===== config.mk =====
export PLATFORM = ihp-sg13g2
export DESIGN_NAME = bcd_serial_adder
export DESIGN_NICKNAME = d
export VERILOG_FILES = /design/src/rtl/bcd_pkg.sv /design/src/rtl/bcd_digit_add.sv /design/src/rtl/bcd_serial_adder.sv
export SDC_FILE = /design/constraint.sdc
export NUM_CORES = 1
export LEC_CHECK = 0
export BUFFER_PORTS_ARGS = -buffer_cell sg13g2_buf_4
export CAP_MARGIN = 10
export CORE_MARGIN = 25
export CORE_UTILIZATION = 35
export CTS_BUF_LIST = sg13g2_buf_2 sg13g2_buf_4 sg13g2_buf_8
export DETAILED_ROUTE_END_ITERATION = 10
export PLACE_DENSITY = 0.6
export SLEW_MARGIN = 20
export SYNTH_ARGS = -nofsm -noshare
export SYNTH_HDL_FRONTEND = slang
export SYNTH_SLANG_ARGS = --single-unit

===== constraint.sdc =====
create_clock -name clk -period 2.58 [get_ports clk]
set_input_delay 0.129 -clock clk [delete_from_list [all_inputs] [get_ports clk]]
set_output_delay 0.129 -clock clk [all_outputs]
set_load 0.1 [all_outputs]

===== src/rtl/bcd_pkg.sv =====
// Shared types and constants for the digit-serial BCD adder.
package bcd_pkg;

   typedef enum logic [1:0] {
      IDLE = 2'd0,
      RUN  = 2'd1,
      DONE = 2'd2
   } state_t;

   localparam logic [3:0] BCD_CORR = 4'd6;
   localparam logic [3:0] BCD_MAX  = 4'd9;

   // True when a 4-bit digit lies outside the decimal range.
   function automatic logic digit_invalid(input logic [3:0] dig);
      return (dig > BCD_MAX);
   endfunction

endpackage


===== src/rtl/bcd_digit_add.sv =====
// One BCD digit cell: binary add, decimal-correction flag, +6 fix-up.
module bcd_digit_add
   import bcd_pkg::*;
(
   input  logic [3:0] a_d,
   input  logic [3:0] b_d,
   input  logic       c_in,
   output logic [3:0] d,
   output logic       c_out
);

   logic [4:0] s;
   logic       f;

   // Binary digit sum, correction flag and corrected digit.
   always_comb begin
      s     = {1'b0, a_d} + {1'b0, b_d} + {4'b0000, c_in};
      f     = s[4] | (s[3] & (s[2] | s[1]));
      d     = f ? (s[3:0] + BCD_CORR) : s[3:0];
      c_out = f;
   end

endmodule


===== src/rtl/bcd_serial_adder.sv =====
// Digit-serial multi-digit BCD adder: one shared digit cell driven by a
// small IDLE/RUN/DONE controller, one digit per clock.
module bcd_serial_adder
   import bcd_pkg::*;
#(
   parameter int DIGITS = 4
) (
   input  logic                  clk,
   input  logic                  rst,
   input  logic                  start,
   input  logic [4*DIGITS-1:0]   a,
   input  logic [4*DIGITS-1:0]   b,
   input  logic                  cin,
   output logic                  busy,
   output logic                  done,
   output logic [4*DIGITS-1:0]   sum,
   output logic                  cout,
   output logic                  err
);

   localparam int IW = (DIGITS > 1) ? $clog2(DIGITS) : 1;
   localparam int W  = 4 * DIGITS;
   localparam logic [IW-1:0] IDX_LAST = IW'(DIGITS - 1);

   state_t        state_q, state_d;
   logic [IW-1:0] idx_q, idx_d;
   logic [W-1:0]  a_q, a_d;
   logic [W-1:0]  b_q, b_d;
   logic          carry_q, carry_d;
   logic [W-1:0]  work_q, work_d;
   logic          err_lat_q, err_lat_d;
   logic [W-1:0]  sum_q, sum_d;
   logic          cout_q, cout_d;
   logic          err_q, err_d;

   logic [3:0]    cell_a, cell_b, cell_d;
   logic          cell_c;
   logic          in_bad;

   bcd_digit_add u_digit (
      .a_d   (cell_a),
      .b_d   (cell_b),
      .c_in  (carry_q),
      .d     (cell_d),
      .c_out (cell_c)
   );

   // Select the operand digits addressed by idx and flag invalid input digits.
   always_comb begin
      cell_a = '0;
      cell_b = '0;
      in_bad = 1'b0;
      for (int unsigned k = 0; k < DIGITS; k++) begin
         if (idx_q == IW'(k)) begin
            cell_a = a_q[4*k +: 4];
            cell_b = b_q[4*k +: 4];
         end
         in_bad = in_bad | digit_invalid(a[4*k +: 4]) | digit_invalid(b[4*k +: 4]);
      end
   end

   // Controller next state and datapath register updates.
   always_comb begin
      state_d   = state_q;
      idx_d     = idx_q;
      a_d       = a_q;
      b_d       = b_q;
      carry_d   = carry_q;
      work_d    = work_q;
      err_lat_d = err_lat_q;
      sum_d     = sum_q;
      cout_d    = cout_q;
      err_d     = err_q;
      unique case (state_q)
         IDLE: begin
            if (start) begin
               state_d   = RUN;
               a_d       = a;
               b_d       = b;
               carry_d   = cin;
               work_d    = '0;
               idx_d     = '0;
               err_lat_d = in_bad;
            end
         end
         RUN: begin
            for (int unsigned k = 0; k < DIGITS; k++) begin
               if (idx_q == IW'(k)) begin
                  work_d[4*k +: 4] = cell_d;
               end
            end
            carry_d = cell_c;
            idx_d   = idx_q + 1'b1;
            // The final digit is folded straight into the output registers
            // so the result is visible on the same edge that enters DONE.
            if (idx_q == IDX_LAST) begin
               state_d = DONE;
               idx_d   = '0;
               sum_d   = work_d;
               cout_d  = cell_c;
               err_d   = err_lat_q;
            end
         end
         DONE: begin
            state_d = IDLE;
         end
         default: begin
            state_d = IDLE;
         end
      endcase
   end

   // State and data registers with synchronous reset.
   always_ff @(posedge clk) begin
      if (rst) begin
         state_q   <= IDLE;
         idx_q     <= '0;
         a_q       <= '0;
         b_q       <= '0;
         carry_q   <= 1'b0;
         work_q    <= '0;
         err_lat_q <= 1'b0;
         sum_q     <= '0;
         cout_q    <= 1'b0;
         err_q     <= 1'b0;
      end else begin
         state_q   <= state_d;
         idx_q     <= idx_d;
         a_q       <= a_d;
         b_q       <= b_d;
         carry_q   <= carry_d;
         work_q    <= work_d;
         err_lat_q <= err_lat_d;
         sum_q     <= sum_d;
         cout_q    <= cout_d;
         err_q     <= err_d;
      end
   end

   assign busy = (state_q == RUN);
   assign done = (state_q == DONE);
   assign sum  = sum_q;
   assign cout = cout_q;
   assign err  = err_q;

endmodule


==> results of run 1 <==
## layout make-up
type                            count  area share, %
Tie cell                           68          5.651
Sequential cell                    68          38.15
Timing Repair Buffer              116          17.64
Clock buffer                       17          4.488
Clock inverter                     12         0.7480
Multi-Input combinational cell    303          32.91
Inverter                            6         0.4155
## metal layers
layer,routed length (um),up-vias,share of wire (%),global-route usage [%]
Metal1,-,1756,-,-
Metal3,6285,59,47,9.313
Metal2,6806,1413,51,13.31
Metal4,276,2,2.1,0
Metal5,2,-,0.015,0
## worst min-delay path, stage by stage
cell	delay [ns]
buf_4	0.06
a22oi_1	0.09
a21oi_1	0.08
## worst max-delay path by stage
stage              from         end  cells past startpoint
5_1_grt        idx_q[0]   work_q[7]                      9
2_1_floorplan  idx_q[0]  work_q[10]                     10
6_report       idx_q[0]     sum[15]                      9
3_3_place_gp   idx_q[0]  work_q[11]                      8
3_5_place_dp   idx_q[0]     sum[15]                      9
4_1_cts        idx_q[0]     sum[15]                      9
## cell usage after synthesis (3+ instances only)
library cell    n
o21ai_1        30
nand2b_1        4
or2_1           4
nor3_1          9
buf_4           3
a21o_1          6
inv_1           4
nand2_1       101
mux4_1          8
xnor2_1         3
buf_1          15
and2_1          7
a21oi_1        61
dfrbpq_1       68
nand3_1         8
a22oi_1        12
nor2_1         30
nor4_1          5
## logic make-up (layout without fill, tap and decap cells)
group / count (synthesis) / after routing
compound gates: 113 / 113
xor+xnor: 4 / 4
mux: 8 / 8
other cells: 1 / 68
simple gates: 178 / 178
flops: 68 / 68
buf+inv: 29 / 151
## power by group
part | switching [mW] | total [mW] | internal, mW
clock | 0.305 | 0.787 | 0.481
combinational | 0.147 | 0.273 | 0.126
sequential | 0.0184 | 1.49 | 1.47
## stage by stage
step | instances | power, mW | worst slack [ns]
after floorplan | 468 | 1.667 | 1.036
after global placement | 528 | 1.743 | 0.7067
after detailed placement | 528 | 1.745 | 0.6459
after CTS | 590 | 2.571 | 0.6319
after global routing | 590 | 2.654 | 0.4467
final | 590 | 2.550 | 0.6360
## layout by cell type, fill, tap and decap left out, types with 3 or more instances in the layout
cell type	count
a22oi_1	12
buf_1	28
nor4_1	5
tiehi	68
inv_1	16
buf_4	56
or2_1	4
nor3_1	9
a21oi_1	61
nand2b_1	4
nand2_1	101
nor2_1	30
and2_1	7
o21ai_1	30
dfrbpq_1	68
mux4_1	8
xnor2_1	3
dlygate4sd3_1	33
nand3_1	8
buf_8	16
a21o_1	6
## timing repair
action | 4_1_cts | 5_1_grt
endpoints found under the hold margin | 34 | 0
hold buffers | 33 | 0
gates resized for setup | 0 | 0
## flip-flops by register name, indices dropped and copies added (netlist names)
signal     cells
a_q           16
b_q           16
carry_q        1
cout           1
err            1
err_lat_q      1
idx_q          2
state_q        2
sum           16
work_q        12
==> results.md, run 1 <==
- Crit start category: flip-flop
- Remaining antenna violation count: 0
- Design Area, Final: 8733 sq um
- First-pass GRT wire length: around 22 mm
- Hold path start: cin
- Cell repeated most along the worst path: o21ai_1
- Core area: approximately 18,000 sq um
- Synth unique cells: 35
- Die ar.: approximately 35,000 sq um
- Simple-gate share of the synthesized area: roughly 22%
- Yosys warning total: 1
- Max-cap viol count: 0
- WL/cell: approximately 23 um
- Final WL: between 10 and 15 mm
- Peak supply drop: 2.064 mV
- Worst path bufs/invs: 2
- Final GP Congestion: 0.5009
- DRT iter0 DRCs: approximately 140
- DR DRC count: 0
- Nets@finish: 616
- WP data required: 2.78 ns
- Crit-path slowest cell: dfrbpq_1
- Final hold vios: 0
- Final min period: 1.944 ns
- Min-delay worst type: in -> reg
- Clk pin slew, worst setup/hold paths: ~0.030 ns
- Post-CTS setup buffers: 0
- Number of diodes: 0
- Clock skew: roughly 0.0056 ns
- Final Util: ~49%
- Yosys top cell by area: dfrbpq_1
- Worst hold slack: 0.06256 ns
- Unrepaired setup endpoints after global routing: no
- Pre-antenna DRT Iters: 4
- IO buf count: between 50 and 60
- TritonCTS clock tree: built
- Setup violations, final: 0
- Die X: roughly 190 um
- Initial Util: between 30% and 40%
- Cell Area, Placed: about 7700 sq um
- Crit path DAT: roughly 2.1 ns
- Pins over their fanout limit: 1
- Leak: approximately 630 nW
- Critical R2R Launch: idx_q[0]
- CP Cell Sequence: buf_1 > mux4_1 > inv_2 > nand3_1 > and3_1 > o21ai_1 > o21ai_1 > o21ai_1 > a21oi_1
- Fillers: approximately 1,000
- XOR/XNOR Fraction of Synth Area: less than 1%
- DR vias/cell: between 5 and 6
- CP max FO: 8
- Period Utilization, post-route: between 70% and 80%
- Top delay family on crit path: compound AO/OA/AOI/OAI gates
- Post-synth top flop: dfrbpq_1
- Failing checks: max-fanout violations
- Number of global-route vias before repair: roughly 3,400
- PwrDens: 292.0 nW/um^2
- Slew HR: between 80% and 90%
- H-tree levels: 4
- Root buffer cell: buf_4
- Reg2reg end: sum[15]
- Final slew viol count: 0
- Worst-case clock buffer depth: 2
- Sequential cell area: around 3300 sq um
- Final setup TNS: 0 ns
- Post-DP HPWL: around 11 mm
- Cells after synthesis: roughly 400
- Hold Path End: carry_q
- Pin count of the biggest net entering global routing: 17
- Well Taps: 0
- Vias: roughly 3,200
- Status: complete, but fails checks
- Area of the multi-input gates: 2874 sq um
- Compound-Gate Fraction of Synth Area: 16.76%
- Hold depth: 3
- Largest family of logic cells by synthesized area: simple AND/OR/NAND/NOR gates
- Synth top area share: roughly 50%
- Antenna violations before repair: 0
- GRT Total Usage: 5.549%
- Fmax achieved: just over 500 MHz
- Worst Tran Pin Value: 0.3147 ns
- Syn_area_per_cell: between 15 and 20 sq um
- Yosys reg bits: between 60 and 70
- Num CTS Buffers: 17
- # rows: 35
- Layout cell share with drive strength beyond 1: 13.39%
- CTS sink cnt: 68
- Synthesis-to-layout area growth: 34.29%
- Total grt overflow: 0
- Crit path largest cell delay: between 0.3 and 0.4 ns
- Die Span Y: roughly 190 um
- Multiplexer area fraction after synthesis: roughly 4.7%
- # IOs: 56
- Seq/Total Area, Yosys: 51.23%
- Worst-Skew Late Latency: 0.33 ns
- Ranking of synthesized cells by area: dfrbpq_1 (51%), nand2_1 (11%), a21oi_1 (8.5%), mux4_1 (4.7%), o21ai_1 (4.2%)
- Reg2reg path depth: 9
- Critical Path Sink Type: flip-flop
- Worst R2R Setup Slack: approximately 0.64 ns
- Post-Syn Area: ~6500 sq um
- Kind of critical path: reg -> reg
Note: power is estimated with default switching activity, not from simulation.
==> inputs of run 2 (changes only) <==
--- a/config.mk
+++ b/config.mk
@@ -5,13 +5,14 @@
 export SDC_FILE = /design/constraint.sdc
 export NUM_CORES = 1
 export LEC_CHECK = 0
+export ABC_AREA = 1
 export BUFFER_PORTS_ARGS = -buffer_cell sg13g2_buf_4
 export CAP_MARGIN = 10
 export CORE_MARGIN = 25
 export CORE_UTILIZATION = 35
 export CTS_BUF_LIST = sg13g2_buf_2 sg13g2_buf_4 sg13g2_buf_8
 export DETAILED_ROUTE_END_ITERATION = 10
-export PLACE_DENSITY = 0.6
+export PLACE_DENSITY = 0.62
 export SLEW_MARGIN = 20
 export SYNTH_ARGS = -nofsm -noshare
 export SYNTH_HDL_FRONTEND = slang
==> constraint.sdc (replaced) <==
create_clock -name clk -period 1.7 [get_ports clk]
set_input_delay 0.085 -clock clk [delete_from_list [all_inputs] [get_ports clk]]
set_output_delay 0.085 -clock clk [all_outputs]
set_load 0.1 [all_outputs]
==> results.md, run 2 <==
- WL/cell: 20.85 um (was 22.66 um)
- Num CTS Buffers: 17 (unchanged)
- Layout cell share with drive strength beyond 1: 17.73% (was 13.39%)
- Commonest non-fill, non-tap cell in the layout: buf_1 (was nand2_1)
- Final min period: 1.786 ns (was 1.944 ns)
- Setup violations, final: 21 (was 0)
- Leak: 587.2 nW (was 627.7 nW)
- Fmax achieved: 559.8 MHz (was 514.4 MHz)
- Die Span Y: 184.3 um (was 186.3 um)
- Final setup TNS: -1.060 ns (was 0 ns)
- Crit start category: flip-flop (unchanged)
- Hold Path End: carry_q (unchanged)
- Pre-antenna DRT Iters: 4 (unchanged)
- Post-Syn Area: 6314 sq um (was 6503 sq um)
- Reg2reg end: sum[14] (was sum[15])
- Yosys warning total: 1 (unchanged)
- Unrepaired setup endpoints after global routing: yes (was no)
- Post-DP HPWL: 10.76 mm (was 10.64 mm)
- Critical R2R Launch: idx_q[0] (unchanged)
- Pwr Total: 4.145 mW (was 2.550 mW)
- Seq/Total Area, Yosys: 52.76% (was 51.23%)
- Reg2reg path depth: 16 (was 9)
- TritonCTS clock tree: built (unchanged)
- Final WS setup: -0.08643 ns (was 0.6360 ns)
- Initial Util: 35.77% (was 36.18%)
- Vias: 3,406 (was 3,230)
- Final hold vios: 0 (unchanged)
- Synth top area share: 52.76% (was 51.23%)
- Nets@finish: 697 (was 616)
- DR DRC count: 0 (unchanged)
- Final GP Congestion: 0.5048 (was 0.5009)
- CTS sink cnt: 68 (unchanged)
- DR vias/cell: 5.076 (was 5.475)
- WP data required: 1.90 ns (was 2.78 ns)
- Crit path DAT: 1.99 ns (was 2.14 ns)
- Worst-Skew Late Latency: 0.33 ns (about the same)
- Total grt overflow: 0 (unchanged)
- Worst Tran Pin Value: 0.4054 ns (was 0.3147 ns)
- Kind of critical path: reg -> reg (unchanged)
- IO buf count: 55 (unchanged)
- H-tree levels: 4 (unchanged)
- Number of diodes: 0 (unchanged)
- GRT Total Usage: 5.817% (was 5.549%)
- Crit-path slowest cell: dfrbpq_2 (was dfrbpq_1)
- DR WL Metal3: 5.960 mm (was 6.285 mm)
- CP Cell Sequence: buf_2 > nor2_2 > nand2_2 > o21ai_1 > nor2_2 > xnor2_1 > o21ai_1 > xnor2_1 > buf_1 > buf_1 > nand3_1 > buf_2 > buf_1 > nand2_1 > nand2_2 > o21ai_1 (was buf_1 > mux4_1 > inv_2 > nand3_1 > and3_1 > o21ai_1 > o21ai_1 > o21ai_1 > a21oi_1)
- Number of global-route vias before repair: 3,475 (was 3,437)
- Post-synth top flop: dfrbpq_1 (unchanged)
- Metal4 wire len: 293 um (was 276 um)
- Remaining antenna violation count: 0 (unchanged)
- # rows: 35 (unchanged)
- DRT iter0 DRCs: 151 (was 135)
- Die ar.: 33,970 sq um (was 34,710 sq um)
- # IOs: 56 (unchanged)
- Min-delay worst type: in -> reg (unchanged)
- Period Utilization, post-route: 105.1% (was 75.35%)
- Metal2 Routed Length: 7.739 mm (was 6.806 mm)
- Die X: 184.3 um (was 186.3 um)
- Well Taps: 0 (unchanged)
- Final WL: 13.99 mm (was 13.37 mm)
- Peak supply drop: 13.22 mV (was 2.064 mV)
- Pins over their fanout limit: 1 (unchanged)
- Hold depth: 5 (was 3)
- Commonest non-fill, non-tap cells in the layout: buf_1 (74), inv_1 (71), tiehi (68), dfrbpq_1 (66), o21ai_1 (65) (was nand2_1 (101), dfrbpq_1 (68), tiehi (68), a21oi_1 (61), buf_4 (56))
- Antenna violations before repair: 0 (unchanged)
- Yosys reg bits: 68 (unchanged)
- Failing checks: max-fanout violations, negative setup slack (was max-fanout violations)
- Clock skew: 0.003239 ns (was 0.005617 ns)
- Max-cap viol count: 0 (unchanged)
- Root buffer cell: buf_4 (unchanged)
- Count leader, synth: dfrbpq_1 (was nand2_1)
- Crit path largest cell delay: 0.22 ns (was 0.36 ns)
- Synth top cells by count: dfrbpq_1 (68), o21ai_1 (65), inv_1 (60), a21oi_1 (57), nand2_1 (48) (was nand2_1 (101), dfrbpq_1 (68), a21oi_1 (61), nor2_1 (30), o21ai_1 (30))
- Cells after synthesis: 421 (was 401)
- Core area: 17,650 sq um (was 17,970 sq um)
- Hold path start: cin (unchanged)
- Worst-case clock buffer depth: 2 (unchanged)
- Status: complete, but fails checks (unchanged)
- Pin count of the biggest net entering global routing: 17 (unchanged)
- Syn_area_per_cell: 15.00 sq um (was 16.22 sq um)
- Worst R2R Setup Slack: -0.09 ns (was 0.64 ns)
- Final slew viol count: 0 (unchanged)
- First-pass GRT wire length: 22.25 mm (was 21.61 mm)
- Slew HR: 83.83% (was 87.45%)
- CP max FO: 7 (was 8)
- Synthesis-to-layout area growth: 45.29% (was 34.29%)
- PwrDens: 451.8 nW/um^2 (was 292.0 nW/um^2)
- Ranking of synthesized cells by area: dfrbpq_1 (53%), o21ai_1 (9.3%), a21oi_1 (8.2%), nand2_1 (5.5%), inv_1 (5.2%) (was dfrbpq_1 (51%), nand2_1 (11%), a21oi_1 (8.5%), mux4_1 (4.7%), o21ai_1 (4.2%))
- Critical Path Sink Type: flip-flop (unchanged)
- Clk pin slew, worst setup/hold paths: 0.03 ns (about the same)
- Synth unique cells: 28 (was 35)
- Yosys top cell by area: dfrbpq_1 (unchanged)
[run 2: layout make-up]
| cell class | instances | area, sq um |
|---|---|---|
| tie cells | 68 | 493.5 |
| clock buffers | 17 | 391.9 |
| repair buffers | 175 | 2067 |
| inverters | 63 | 357.4 |
| flip-flops and latches | 68 | 3335 |
| multi-input cells | 268 | 2464 |
| fillers | 1025 | 8481 |
| clock inverters | 12 | 65.32 |
[run 2: power by group]
part           switching, mW  internal, mW  total, mW
sequential            0.0327          2.27       2.30
combinational          0.346         0.309      0.656
clock                  0.460         0.730       1.19
[run 2: through the flow]
step,hold WS (ns),instances,cell area [sq um],util [%],setup WS (ns)
after floorplan,0.2260,488,6800,-,0.03973
after detailed placement,0.2520,591,7965,45.12,-0.1375
after CTS,0.04867,665,9097,51.53,-0.06664
after global placement,0.2493,591,7965,45.12,-0.07145
final,0.06845,671,9174,51.96,-0.08643
after global routing,0.07593,671,9174,51.96,-0.2281
[run 2: kinds of logic after synthesis]
group                  share of synthesized area, %
AO/OA/AOI/OAI                                 18.68
XOR/XNOR                                      1.379
buffers and inverters                         8.966
flip-flops                                    52.76
other                                        0.1149
AND/OR/NAND/NOR                               18.10
[run 2: worst max path at each step]
stage	cells after the start	start	end	slack [ns]
after floorplan	18	idx_q[1]	work_q[10]	0.04
after global placement	18	idx_q[0]	work_q[2]	-0.07
after detailed placement	18	idx_q[0]	work_q[2]	-0.14
after CTS	16	idx_q[0]	work_q[2]	-0.07
after global routing	15	idx_q[0]	work_q[2]	-0.23
final	16	idx_q[0]	sum[14]	-0.09
[run 2: repair_timing]
item / in CTS / in global routing
setup buffers: 12 / 10
hold buffers: 33 / 0
endpoints found under the hold margin: 36 / 0
setup endpoints to repair: 21 / 23
pin swaps: 14 / 19
gates resized for setup: 12 / 9
[run 2: per-layer routing]
metal	up-vias	GRT usage [%]	part of all wire [%]
Metal1	1863	-	-
Metal2	1481	15.06	55
Metal3	62	8.860	43
Metal4	0	0.05316	2.1
Metal5	-	0	0
[run 2: worst max-delay path: cells and delay by family, from the launching register on]
family | cells | cell delay, ns
compound gates | 3 | 0.25
flops | 1 | 0.22
simple gates | 6 | 0.45
buf+inv | 5 | 0.47
xor+xnor | 2 | 0.27
==> inputs of run 3 (changes only) <==
--- a/config.mk
+++ b/config.mk
@@ -5,9 +5,10 @@
 export SDC_FILE = /design/constraint.sdc
 export NUM_CORES = 1
 export LEC_CHECK = 0
-export ABC_AREA = 1
+export ABC_AREA = 0
 export BUFFER_PORTS_ARGS = -buffer_cell sg13g2_buf_4
 export CAP_MARGIN = 10
+export CORE_ASPECT_RATIO = 0.5
 export CORE_MARGIN = 25
 export CORE_UTILIZATION = 35
 export CTS_BUF_LIST = sg13g2_buf_2 sg13g2_buf_4 sg13g2_buf_8
==> results.md, run 3 (synthesized netlist as in run 1, its figures left out) <==
- Status: complete, but fails checks (unchanged)
- Failing checks: max-fanout violations, negative setup slack (unchanged)
- Core area: 18,140 sq um (was 17,650 sq um)
- Pre-antenna DRT Iters: 4 (unchanged)
- Final min period: 1.703 ns (was 1.786 ns)
- IO buf count: 55 (unchanged)
- Vias: 3,245 (was 3,406)
- Final Util: 46.73% (was 51.96%)
- Num CTS Buffers: 17 (unchanged)
- TritonCTS clock tree: built (unchanged)
- Pin count of the biggest net entering global routing: 17 (unchanged)
- Number of diodes: 0 (unchanged)
- First-pass GRT wire length: 21.09 mm (was 22.25 mm)
- Final GP Congestion: 0.4801 (was 0.5048)
- Critical R2R Launch: idx_q[0] (unchanged)
- Worst R2R Setup Slack: -0.003 ns (was -0.09 ns)
- Cell Area, Placed: 7827 sq um (was 7965 sq um)
- Clk pin slew, worst setup/hold paths: 0.03 ns (about the same)
- Well Taps: 0 (unchanged)
- Initial Util: 35.84% (was 35.77%)
- Min-delay worst type: in -> reg (unchanged)
- Number of global-route vias before repair: 3,345 (was 3,475)
- Kind of critical path: reg -> reg (unchanged)
- Post-DP HPWL: 10.72 mm (was 10.76 mm)
- Final slew viol count: 0 (unchanged)
- Final setup TNS: -0.002557 ns (was -1.060 ns)
- DRT iter0 DRCs: 164 (was 151)
- Crit start category: flip-flop (unchanged)
- Layout cell share with drive strength beyond 1: 17.07% (was 17.73%)
- Commonest non-fill, non-tap cells in the layout: nand2_1 (100), tiehi (68), dfrbpq_1 (67), a21oi_1 (59), buf_4 (55) (was buf_1 (74), inv_1 (71), tiehi (68), dfrbpq_1 (66), o21ai_1 (65))
- Hold Path End: sum[10] (was carry_q)
- DR DRC count: 0 (unchanged)
- Critical Path Sink Type: flip-flop (unchanged)
- Hold depth: 2 (was 5)
- Die X: 242.8 um (was 184.3 um)
- Synthesis-to-layout area growth: 30.39% (was 45.29%)
- Antenna violations before repair: 0 (unchanged)
- DP Cell Count: 538 (was 591)
- Final hold vios: 0 (unchanged)
- Leak: 645.3 nW (was 587.2 nW)
- H-tree levels: 4 (unchanged)
- Peak supply drop: 15.31 mV (was 13.22 mV)
- # rows: 25 (was 35)
- Worst Tran Pin Value: 0.4255 ns (was 0.4054 ns)
- Pwr Total: 3.907 mW (was 4.145 mW)
- Reg2reg end: work_q[2] (was sum[14])
- GRT Total Usage: 5.166% (was 5.817%)
- Post-place setup slack: -0.02198 ns (was -0.1375 ns)
- Design Area, Final: 8479 sq um (was 9174 sq um)
- Remaining antenna violation count: 0 (unchanged)
- Period Utilization, post-route: 100.2% (was 105.1%)
- Die Span Y: 146.4 um (was 184.3 um)
- Pins over their fanout limit: 1 (unchanged)
- Nets@finish: 606 (was 697)
- Hold path start: rst (was cin)
- Total grt overflow: 0 (unchanged)
- Setup violations, final: 1 (was 21)
- Slew HR: 83.03% (was 83.83%)
- Reg2reg path depth: 11 (was 16)
- Root buffer cell: buf_8 (was buf_4)
- Worst-Skew Late Latency: 0.23 ns (was 0.33 ns)
- Fin cells: 580 (was 671)
- PwrDens: 460.8 nW/um^2 (was 451.8 nW/um^2)
- Hold Buf Count CTS: 0 (was 33)
- Clock skew: 0.005739 ns (was 0.003239 ns)
- Max-cap viol count: 0 (unchanged)
- CP max FO: 6 (was 7)
- Die ar.: 35,540 sq um (was 33,970 sq um)
- Final WS setup: -0.002557 ns (was -0.08643 ns)
- Crit path DAT: 1.80 ns (was 1.99 ns)
- Commonest non-fill, non-tap cell in the layout: nand2_1 (was buf_1)
- WL/cell: 23.45 um (was 20.85 um)
- Fmax achieved: 587.4 MHz (was 559.8 MHz)
- Unrepaired setup endpoints after global routing: yes (unchanged)
- Final WL: 13.60 mm (was 13.99 mm)
- CTS sink cnt: 68 (unchanged)
- # IOs: 56 (unchanged)
- WP data required: 1.79 ns (was 1.90 ns)
- DR vias/cell: 5.595 (was 5.076)
- Worst hold slack: 0.01689 ns (was 0.06845 ns)
- Worst-case clock buffer depth: 2 (unchanged)
## run 3: cell types whose count changed in the layout (fill, tap and decap cells not counted), moves of 22 or more
| cell | before | now |
|---|---|---|
| buf_1 | 74 | 45 |
| nand2_1 | 38 | 100 |
| o21ai_1 | 65 | 30 |
| nand3_1 | 35 | 8 |
| nor2_1 | 7 | 29 |
| dlygate4sd3_1 | 33 | 0 |
| inv_1 | 71 | 16 |
## run 3: critical path, cell delays in order, from the launching register on
cell	delay (ns)
dfrbpq_2	0.19
buf_8	0.09
mux4_1	0.29
xnor2_1	0.14
buf_1	0.09
a21oi_2	0.09
or2_2	0.13
buf_1	0.08
a22oi_1	0.07
nor2_1	0.20
nor4_1	0.09
nor3_1	0.10
## run 3: area by class of cell
type                            instances  area, sq um
Clock inverter                         12        65.32
Tie cell                               68        493.5
Inverter                                6        36.29
Timing Repair Buffer                  106         1194
Sequential cell                        68         3333
Fill cell                            1097         9665
Multi-Input combinational cell        303         2956
Clock buffer                           17        401.0
## run 3: how the worst max path moves through the flow
| stage | startpoint | end | slack, ns | cells after the start |
|---|---|---|---|---|
| finish | idx_q[0] | work_q[2] | -0.003 | 11 |
| global route | idx_q[0] | work_q[3] | -0.13 | 12 |
| CTS | idx_q[0] | work_q[3] | 0.003 | 10 |
| detailed placement | idx_q[0] | carry_q | -0.02 | 9 |
| global placement | idx_q[0] | carry_q | 0.03 | 9 |
| floorplan | idx_q[0] | work_q[10] | 0.16 | 10 |
## run 3: power breakdown
group	total, mW	switching [mW]	internal (mW)
Combinational	0.413	0.236	0.177
Sequential	2.26	0.0239	2.24
Clock	1.23	0.485	0.748
Total	3.91	0.745	3.16
## run 3: repair_timing
item	CTS	global route
cloned	0	0
gates resized for setup	2	13
setup buffers	2	11
pin swaps	5	17
endpoints found under the setup margin	8	14
## run 3: routing by layer
layer | vias to the layer above | wire (um) | global-route usage, %
Metal5 | - | 0 | 0
Metal1 | 1740 | - | -
Metal4 | 0 | 424 | 0
Metal3 | 81 | 5978 | 8.563
Metal2 | 1424 | 7199 | 12.50
